File: src/rtl/ifu.sv
`default_nettype none
// ============================================================================
// ifu : hxd32 instruction fetch; holds the PC and picks the next fetch address
//       from a partial pre-decode (JAL, static backward-taken branch, PC+4).
// Rev 1.0
// ============================================================================
module ifu #(
  parameter int XLEN = 32
) (
  input  logic            clk_i,
  input  logic            rst_i,
  input  logic            pc_wr_en_i,
  input  logic [XLEN-1:0] iram_rd_data_i,
  output logic [XLEN-1:0] iram_rd_addr_o
);

  localparam logic [6:0] c_OPC_JAL    = 7'b1101111;
  localparam logic [6:0] c_OPC_BRANCH = 7'b1100011;

  logic [XLEN-1:0] pc_q;
  logic [XLEN-1:0] pc_d;
  logic [31:0]     w_inst;
  logic [XLEN-1:0] w_imm_j;
  logic [XLEN-1:0] w_imm_b;
  logic [XLEN-1:0] w_next;

  assign w_inst = iram_rd_data_i[31:0];

  assign w_imm_j = {{(XLEN-20){w_inst[31]}}, w_inst[19:12], w_inst[20],
                    w_inst[30:21], 1'b0};
  assign w_imm_b = {{(XLEN-12){w_inst[31]}}, w_inst[7], w_inst[30:25],
                    w_inst[11:8], 1'b0};

  // Backward branches (negative immediate) are predicted taken; JALR and
  // mispredicts are fixed up downstream, so everything else falls through.
  always_comb begin
    w_next = pc_q + XLEN'(4);
    if (w_inst[6:0] == c_OPC_JAL) begin
      w_next = pc_q + w_imm_j;
    end else if ((w_inst[6:0] == c_OPC_BRANCH) && w_inst[31]) begin
      w_next = pc_q + w_imm_b;
    end
  end

  always_comb begin
    pc_d = pc_q;
    if (pc_wr_en_i) begin
      pc_d = w_next;
    end
  end

  always_ff @(posedge clk_i) begin
    if (rst_i) begin
      pc_q <= '0;
    end else begin
      pc_q <= pc_d;
    end
  end

  assign iram_rd_addr_o = pc_q;

endmodule
`default_nettype wire

File: config.mk
export PLATFORM = asap7
export DESIGN_NAME = ifu
export DESIGN_NICKNAME = d
export VERILOG_FILES = /design/src/rtl/ifu.sv
export SDC_FILE = /design/constraint.sdc
export NUM_CORES = 1
export LEC_CHECK = 0
export BUFFER_PORTS_ARGS = -buffer_cell BUFx4_ASAP7_75t_R
export CORE_MARGIN = 1.2
export CORE_UTILIZATION = 67
export CORNER = TC
export CTS_BUF_LIST = BUFx8_ASAP7_75t_R
export CTS_CLUSTER_SIZE = 16
export DETAILED_ROUTE_END_ITERATION = 8
export PLACE_DENSITY = 0.95
export SETUP_SLACK_MARGIN = 10.0
export SYNTH_ARGS = -nofsm -noshare
export SYNTH_HDL_FRONTEND = slang
export SYNTH_SLANG_ARGS = --single-unit
File: constraint.sdc
# times in ps, capacitances in fF
create_clock -name clk_i -period 1454 [get_ports clk_i]
set_clock_uncertainty 5 [all_clocks]
set_input_delay 145.4 -clock clk_i [delete_from_list [all_inputs] [get_ports clk_i]]
set_output_delay 145.4 -clock clk_i [all_outputs]
set_load 5 [all_outputs]
==> results of run 1 <==
## cell usage in the layout, fill, tap and decap left out, drive strengths merged, types with 4 or more instances in the layout
master	n
OR2	19
AND5	4
AO221	20
AND3	34
AO21	69
AOI211	7
XNOR2	71
NAND2	37
OA31	6
AOI21	18
NOR3	6
OR4	13
NOR2	29
INV	69
AND2	61
OR3	25
AO32	11
XOR2	19
OA21	49
OA211	34
MAJ	6
AO22	13
AOI221	4
BUF	71
OR5	11
DFFHQN	31
AND4	21
OAI21	10
## Yosys cell counts (7+ instances only)
cell       n  area (um2)
OR4x1     13        1.33
OA211x2   34        3.97
OR2x2     19        1.66
XNOR2x2   71        11.4
XOR2x2    19        3.05
AND3x1    34        2.97
AO22x1    13        1.71
NAND2x1   37        3.24
AO21x1    69        6.04
OR3x1     25        2.19
DFFHQNx1  31        9.04
NOR2x1    29        2.54
AOI21x1   18        2.10
INVx1     68        2.97
AND2x2    61        5.34
AO221x1   20        2.92
OA21x2    49        5.00
OR5x1     11        1.28
AOI211x1   7        1.22
BUFx2     51        3.72
AO32x1    11        1.28
AND4x1    21        2.14
OAI21x1   10        1.17
## per-layer routing
metal  global-route usage, %  wire length, um  vias to the layer above  part of all wire, %
M1                         -                -                     2829                    -
M5                      3.72               79                        4                  3.5
M4                      4.18              345                      100                   15
M2                      29.6              700                     4126                   31
M3                      30.4             1150                      781                   51
M7                         0                0                        -                    0
M6                         0                0                        0                    0
## per-stage QoR
stage	area, um2	setup WS, ps	utilization [%]	std cells	power, W
after floorplan	86.4	971	-	770	0.0000818
after global placement	91.7	862	73.4	866	0.0000907
after detailed placement	91.7	854	73.4	866	0.0000917
after CTS	92.6	904	74.1	872	0.000113
after global routing	92.6	882	74.1	872	0.000117
final	92.6	875	74.1	872	0.000114
## path summary, 6_finish.rpt
| kind | startpoint | cells after the start | slack (ps) | to |
|---|---|---|---|---|
| min | iram_rd_addr_o[1]$_SDFFE_PP0P_ | 2 | 79 | iram_rd_addr_o[1]$_SDFFE_PP0P_ |
| min reg2reg | iram_rd_addr_o[1]$_SDFFE_PP0P_ | 2 | 79 | iram_rd_addr_o[1]$_SDFFE_PP0P_ |
| max reg2reg | iram_rd_addr_o[3]$_SDFFE_PP0P_ | 9 | 902 | iram_rd_addr_o[29]$_SDFFE_PP0P_ |
| max | iram_rd_data_i[31] | 10 | 875 | iram_rd_addr_o[29]$_SDFFE_PP0P_ |
## layout make-up
cell class | instances | area [um2] | area share, %
Timing Repair Buffer | 66 | 6.72 | 7.26
Clock inverter | 1 | 0.0437 | 0.0472
Sequential cell | 31 | 9.04 | 9.76
Clock buffer | 5 | 0.875 | 0.945
Tie cell | 1 | 0.0437 | 0.0472
Multi-Input combinational cell | 618 | 70.5 | 76.1
Tap cell | 82 | 2.39 | 2.58
Inverter | 68 | 2.97 | 3.21
## kinds of logic (layout without fill, tap and decap cells)
group,after synthesis,after routing,share of synthesized area (%)
and+or+nand+nor,263,263,28.5
buffers and inverters,120,140,7.91
other,1,1,0.0506
xor gates and xnor gates,90,90,16.7
DFF,31,31,10.5
AOI/OAI and AO/OA,257,257,35.0
adders and majority gates,8,8,1.38
## worst min-delay path, stage by stage, from the launching register on
cell,delay [ps]
DFFHQNx1,61
AOI21x1,12
OA21x2,23
## power breakdown
group	leakage [nW]	switching [W]	internal (W)
sequential	6.94	0.00000434	0.0000269
clock	1.22	0.00000998	0.0000118
combinational	76.1	0.0000296	0.0000313
total	84.3	0.0000439	0.0000700
==> reports/results.txt, run 1 <==
post-synthesis net count -> 807
VDD IR max -> 1.18 mV
CP max FO -> 53
Nets -> 828
vias in the first global route -> 7,085
Max clock buf depth -> 2
Final ANT Viol Nets -> 0
Synth-to-Final Area Change -> 7.14%
number of port buffers -> 65
LEAKAGE -> 84.3 nW
pin count of the biggest net entering global routing -> 54
CTS Hold Bufs -> 0
DR vias -> 7,840
minimum clock period -> 579 ps
RSZ-0062 raised after global routing -> false
status -> finished, final reports clean
CP Buf/Inv Count -> 2
critical-path cell list -> BUFx4 > INVx1 > AO21x1 > AND4x1 > AND2x2 > AO22x1 > OA31x2 > OR3x1 > OA211x2 > OA211x2
Avg Cell Area, Syn -> 0.112 um2
Netlist cell types -> 40
Top Ports -> 67
grt ovf -> 0
max_cap viols -> 0
max-slew violations -> 0
Worst-path clk slew -> 15 ps
WP data arrival -> 618 ps
top_reg_cell synth -> DFFHQNx1
CP max stage delay -> 114 ps
drt wl/cell -> 2.61 um
All-Layer GR Usage -> 14.1%
Num CTS Buffers -> 5
Largest register FFs -> 31
Slew @ Worst Pin -> 219 ps
Clk Latency, worst-skew pair -> 50 ps
endpoint type of the worst setup path -> flop
Most common cell on crit path -> OA211x2
Root Driver -> BUFx8
die area -> 189 um2
# clock sinks -> 31
Fmax achieved -> 1730 MHz
Die X -> 13.8 um
die height -> 13.8 um
CP top delay family -> compound AO/OA/AOI/OAI gates
first-pass GRT wire length -> 3.52 mm
Tcrit/Tclk final -> 39.8%
setup bufs post-CTS -> 0
# diodes -> 0
Synth Cell Area -> 86.4 um2
Initial Util -> 69.2%
dpl hpwl -> 1.72 mm
share of cells above drive strength 1 -> 44.3%
fillers -> 632
ys async rst share -> 0%
drt total wl -> 2.28 mm
CP max-delay cell -> INVx1
starting DRC count in detailed routing -> 222
pwr/cell area -> 1230 nW/um2
Vias per Instance -> 8.99
Synth Warn # -> 1
DRC violations left -> 0
setup TNS -> 0 ps
sequential share of the synthesized area -> 10.5%
hold slack -> 78.7 ps
final setup violation count -> 0
Rows -> 41
Worst Hold Class -> reg -> reg
final hold violations -> 0
Core Area -> 125 um2
relative slew slack -> 31.4%
#FFs+latches synth -> 31
iteration count of the initial detailed-routing pass -> 4
Gate Count Post-Synth -> 770
H-tree depth -> 2
CTS resizes -> 0
Critical Path Start Type -> input pin
TritonCTS clock tree -> built
final RePlAce weighted congestion -> 0.659
WS Path Type -> in -> reg
CP required -> 1493 ps
Power figures use the tool's default switching activity.
==> inputs of run 2 (changes only) <==
--- a/config.mk
+++ b/config.mk
@@ -7,7 +7,7 @@
 export LEC_CHECK = 0
 export BUFFER_PORTS_ARGS = -buffer_cell BUFx4_ASAP7_75t_R
 export CORE_MARGIN = 1.2
-export CORE_UTILIZATION = 67
+export CORE_UTILIZATION = 62
 export CORNER = TC
 export CTS_BUF_LIST = BUFx8_ASAP7_75t_R
 export CTS_CLUSTER_SIZE = 16
==> constraint.sdc (replaced) <==
# times in ps, capacitances in fF
create_clock -name clk_i -period 580 [get_ports clk_i]
set_clock_uncertainty 5 [all_clocks]
set_input_delay 58 -clock clk_i [delete_from_list [all_inputs] [get_ports clk_i]]
set_output_delay 58 -clock clk_i [all_outputs]
set_load 5 [all_outputs]
==> reports/results.txt, run 2 (synthesized netlist as in run 1, its figures left out) <==
M4 routed WL -> 328 um
most frequent cells in the layout -> 71 x XNOR2x2, 69 x INVx1, 69 x AO21x1, 65 x BUFx4, 61 x AND2x2
WP data arrival -> 564 ps
M3 wire length -> 1.18 mm
first-pass GRT wire length -> 3.57 mm
max_cap viols -> 0
DRC violations left -> 0
Core Area -> 136 um2
Worst-path clk slew -> 15 ps
CTS Hold Bufs -> 0
final RePlAce weighted congestion -> 0.610
Cell Area, Placed -> 93.0 um2
vias in the first global route -> 7,106
CP required -> 619 ps
die height -> 14.2 um
CTS resizes -> 0
CP max-delay cell -> DFFHQNx1
die area -> 202 um2
iteration count of the initial detailed-routing pass -> 5
Largest register FFs -> 31
# diodes -> 0
pin count of the biggest net entering global routing -> 48
Worst Hold Class -> in -> reg
drt total wl -> 2.34 mm
number of port buffers -> 65
Nets -> 841
final hold violations -> 0
status -> finished, final reports clean
CP max FO -> 8
Tcrit/Tclk final -> 90.5%
RSZ-0062 raised after global routing -> false
Root Driver -> BUFx8
Max clock buf depth -> 2
Fmax achieved -> 1910 MHz
DRT M2 WL -> 726 um
Slew @ Worst Pin -> 232 ps
setup TNS -> 0 ps
total power -> 0.000300 W
fillers -> 669
post-route cell area -> 94.2 um2
Synth-to-Final Area Change -> 9.06%
starting DRC count in detailed routing -> 255
drt wl/cell -> 2.63 um
max-slew violations -> 0
Most common cell on crit path -> OR4x1
DR vias -> 7,978
VDD IR max -> 1.33 mV
Initial Util -> 63.5%
Die X -> 14.2 um
All-Layer GR Usage -> 13.9%
Critical Path Start Type -> flop
critical-path cell list -> OR5x1 > OR4x1 > OR4x1 > OR4x1 > OR5x1 > OA31x2 > OR3x1 > OA211x2 > OA211x2
dpl hpwl -> 1.76 mm
Rows -> 43
endpoint type of the worst setup path -> flop
share of cells above drive strength 1 -> 45.3%
grt ovf -> 0
# clock sinks -> 31
setup bufs post-CTS -> 0
WS Path Type -> reg -> reg
Top Ports -> 67
relative slew slack -> 27.5%
H-tree depth -> 2
final setup violation count -> 0
pwr/cell area -> 3180 nW/um2
Clk Latency, worst-skew pair -> 49 ps
LEAKAGE -> 86.8 nW
CP max stage delay -> 74 ps
minimum clock period -> 525 ps
commonest non-fill, non-tap cell in the layout -> XNOR2x2
TritonCTS clock tree -> built
Final ANT Viol Nets -> 0
Vias per Instance -> 8.95
Num CTS Buffers -> 5
[run 2: worst max-delay path, delay by kind of cell, from the launching register on]
family,cells,cell delay [ps]
AOI/OAI and AO/OA,3,103
DFF,1,74
and+or+nand+nor,6,334
[run 2: routing by layer]
layer  share of wire (%)  GRT usage [%]  vias up
M4                    14           3.13      127
M1                     -              -     2857
M2                    31           29.6     4189
M6                     0              0        0
M5                   4.7           4.32        4
M7                     0              0        -
M3                    50           29.7      801
[run 2: path summary, 6_finish.rpt]
kind,to,slack (ps),startpoint,cells after the start
max,iram_rd_addr_o[29]$_SDFFE_PP0P_,55,iram_rd_addr_o[4]$_SDFFE_PP0P_,9
min,iram_rd_addr_o[18]$_SDFFE_PP0P_,43,rst_i,2
max reg2reg,iram_rd_addr_o[29]$_SDFFE_PP0P_,55,iram_rd_addr_o[4]$_SDFFE_PP0P_,9
min reg2reg,iram_rd_addr_o[1]$_SDFFE_PP0P_,80,iram_rd_addr_o[1]$_SDFFE_PP0P_,2
[run 2: power by group]
group,total [W],switching (W),internal [W]
Combinational,0.000159,0.0000791,0.0000798
Sequential,0.0000744,0.00000697,0.0000674
Clock,0.0000665,0.0000254,0.0000411
[run 2: cell type report]
class | instances | area [um2] | share of cell area (%)
tie | 1 | 0.0437 | 0.0464
tap | 86 | 2.51 | 2.66
clock buffer | 7 | 1.22 | 1.30
timing repair buffer | 79 | 7.92 | 8.40
multi-input combinational | 618 | 70.5 | 74.8
clock inverter | 1 | 0.0437 | 0.0464
sequential | 31 | 9.04 | 9.59
inverter | 68 | 2.97 | 3.16
[run 2: through the flow]
step / hold slack, ps / instances / utilization (%) / worst slack [ps]
after floorplan: 66.1 / 770 / - / 97.4
after global placement: 77.9 / 883 / 68.3 / 72.2
after detailed placement: 79.2 / 883 / 68.3 / 67.8
after CTS: 42.6 / 891 / 69.3 / 63.3
after global routing: 44.3 / 891 / 69.3 / 47.7
final: 42.8 / 891 / 69.3 / 55.3
==> inputs of run 3 (changes only) <==
--- a/config.mk
+++ b/config.mk
@@ -13,6 +13,7 @@
 export CTS_CLUSTER_SIZE = 16
 export DETAILED_ROUTE_END_ITERATION = 8
 export PLACE_DENSITY = 0.95
+export REMOVE_ABC_BUFFERS = 1
 export SETUP_SLACK_MARGIN = 10.0
 export SYNTH_ARGS = -nofsm -noshare
 export SYNTH_HDL_FRONTEND = slang
==> reports/results.txt, run 3 (synthesized netlist as in run 1, its figures left out) <==
Critical Path Start Type -> flop
setup TNS -> 0 ps
Root Driver -> BUFx8
final hold violations -> 0
final setup violation count -> 0
RSZ-0062 raised after global routing -> false
pin count of the biggest net entering global routing -> 34
Die X -> 14.2 um
CP required -> 619 ps
worst setup margin -> 53.1 ps
Slew @ Worst Pin -> 227 ps
Tcrit/Tclk final -> 90.9%
relative slew slack -> 28.9%
final RePlAce weighted congestion -> 0.610
die area -> 202 um2
R2R cell count -> 9
post-route cell area -> 94.1 um2
critical-path cell list -> OR5x1 > OR4x1 > OR4x1 > OR4x1 > OR5x1 > OA31x2 > OR3x1 > OA211x2 > OA211x2
Fmax achieved -> 1900 MHz
Clk Latency, worst-skew pair -> 50 ps
M3 wire length -> 1.21 mm
CP max FO -> 8
r2r endpoint -> iram_rd_addr_o[29]$_SDFFE_PP0P_
TritonCTS clock tree -> built
WP data arrival -> 566 ps
# clock sinks -> 31
iteration count of the initial detailed-routing pass -> 4
critical path depth -> 9
CTS Hold Bufs -> 0
pwr/cell area -> 3190 nW/um2
H-tree depth -> 2
dpl hpwl -> 1.80 mm
minimum clock period -> 527 ps
number of port buffers -> 65
Top Ports -> 67
Rows -> 43
Initial Util -> 63.5%
worst r2r src -> iram_rd_addr_o[4]$_SDFFE_PP0P_
Max clock buf depth -> 2
Core Area -> 136 um2
CP endpoint -> iram_rd_addr_o[29]$_SDFFE_PP0P_
vias in the first global route -> 7,100
Largest register FFs -> 31
max_cap viols -> 0
die height -> 14.2 um
# diodes -> 0
drt wl/cell -> 2.67 um
CP max-delay cell -> DFFHQNx1
Synth-to-Final Area Change -> 8.89%
most frequent cells in the layout -> 71 x XNOR2x2, 69 x INVx1, 69 x AO21x1, 65 x BUFx4, 61 x AND2x2
CTS resizes -> 0
reg-to-reg slack, setup -> 53 ps
drt total wl -> 2.37 mm
DRC violations left -> 0
crit path from -> iram_rd_addr_o[4]$_SDFFE_PP0P_
CP Buf/Inv Count -> 0
Final ANT Viol Nets -> 0
max-slew violations -> 0
Max Used Layer -> M5
starting DRC count in detailed routing -> 222
pre-CTS setup slack -> 63.2 ps
grt ovf -> 0
commonest non-fill, non-tap cell in the layout -> XNOR2x2
Util after Layout -> 69.2%
setup bufs post-CTS -> 0
CP top delay family -> simple AND/OR/NAND/NOR gates
Most common cell on crit path -> OR4x1
Num CTS Buffers -> 5
M4 routed WL -> 391 um
Worst-path clk slew -> 15 ps
CP max stage delay -> 74 ps
All-Layer GR Usage -> 14.1%
endpoint type of the worst setup path -> flop
Nets -> 840
first-pass GRT wire length -> 3.60 mm
WS Path Type -> reg -> reg
DR vias -> 7,985
Vias per Instance -> 8.97
hold slack -> 40.7 ps
VDD IR max -> 1.42 mV
Cell Area, Placed -> 92.8 um2
LEAKAGE -> 86.6 nW
DRT M2 WL -> 707 um
Worst Hold Class -> in -> reg
status -> finished, final reports clean
share of cells above drive strength 1 -> 45.3%
-- run 3: report_power, final --
part	total (W)	switching, W	leakage, nW	internal [W]
sequential	0.0000740	0.00000663	6.94	0.0000674
combinational	0.000159	0.0000793	77.9	0.0000797
clock	0.0000672	0.0000261	1.70	0.0000411
total	0.000300	0.000112	86.6	0.000188
-- run 3: layout make-up --
type,count,area (um2)
repair buffers,78,7.77
flip-flops and latches,31,9.04
tie cells,1,0.0437
well taps,86,2.51
multi-input cells,618,70.5
fillers,682,41.9
inverters,68,2.97
clock inverters,1,0.0437
clock buffers,7,1.22
-- run 3: layer usage --
layer	GRT usage [%]	vias to the layer above
M2	29.8	4227
M6	0	0
M3	30.8	823
M7	0	-
M5	2.88	0
M1	-	2856
M4	4.27	79
-- run 3: metrics by stage --
step	cells	power, W
finish	890	0.000300
global route	890	0.000307
detailed placement	882	0.000232
global placement	882	0.000229
CTS	890	0.000297
floorplan	718	0.000198
-- run 3: worst min path at each step --
| stage | slack [ps] | startpoint | depth (start not counted) | to |
|---|---|---|---|---|
| 2_1_floorplan | 49 | pc_wr_en_i | 1 | iram_rd_addr_o[15]$_SDFFE_PP0P_ |
| 3_3_place_gp | 78 | iram_rd_addr_o[1]$_SDFFE_PP0P_ | 2 | iram_rd_addr_o[1]$_SDFFE_PP0P_ |
| 3_5_place_dp | 79 | iram_rd_addr_o[1]$_SDFFE_PP0P_ | 2 | iram_rd_addr_o[1]$_SDFFE_PP0P_ |
| 4_1_cts | 42 | rst_i | 2 | iram_rd_addr_o[18]$_SDFFE_PP0P_ |
| 5_1_grt | 43 | rst_i | 2 | iram_rd_addr_o[18]$_SDFFE_PP0P_ |
| 6_report | 41 | rst_i | 2 | iram_rd_addr_o[18]$_SDFFE_PP0P_ |
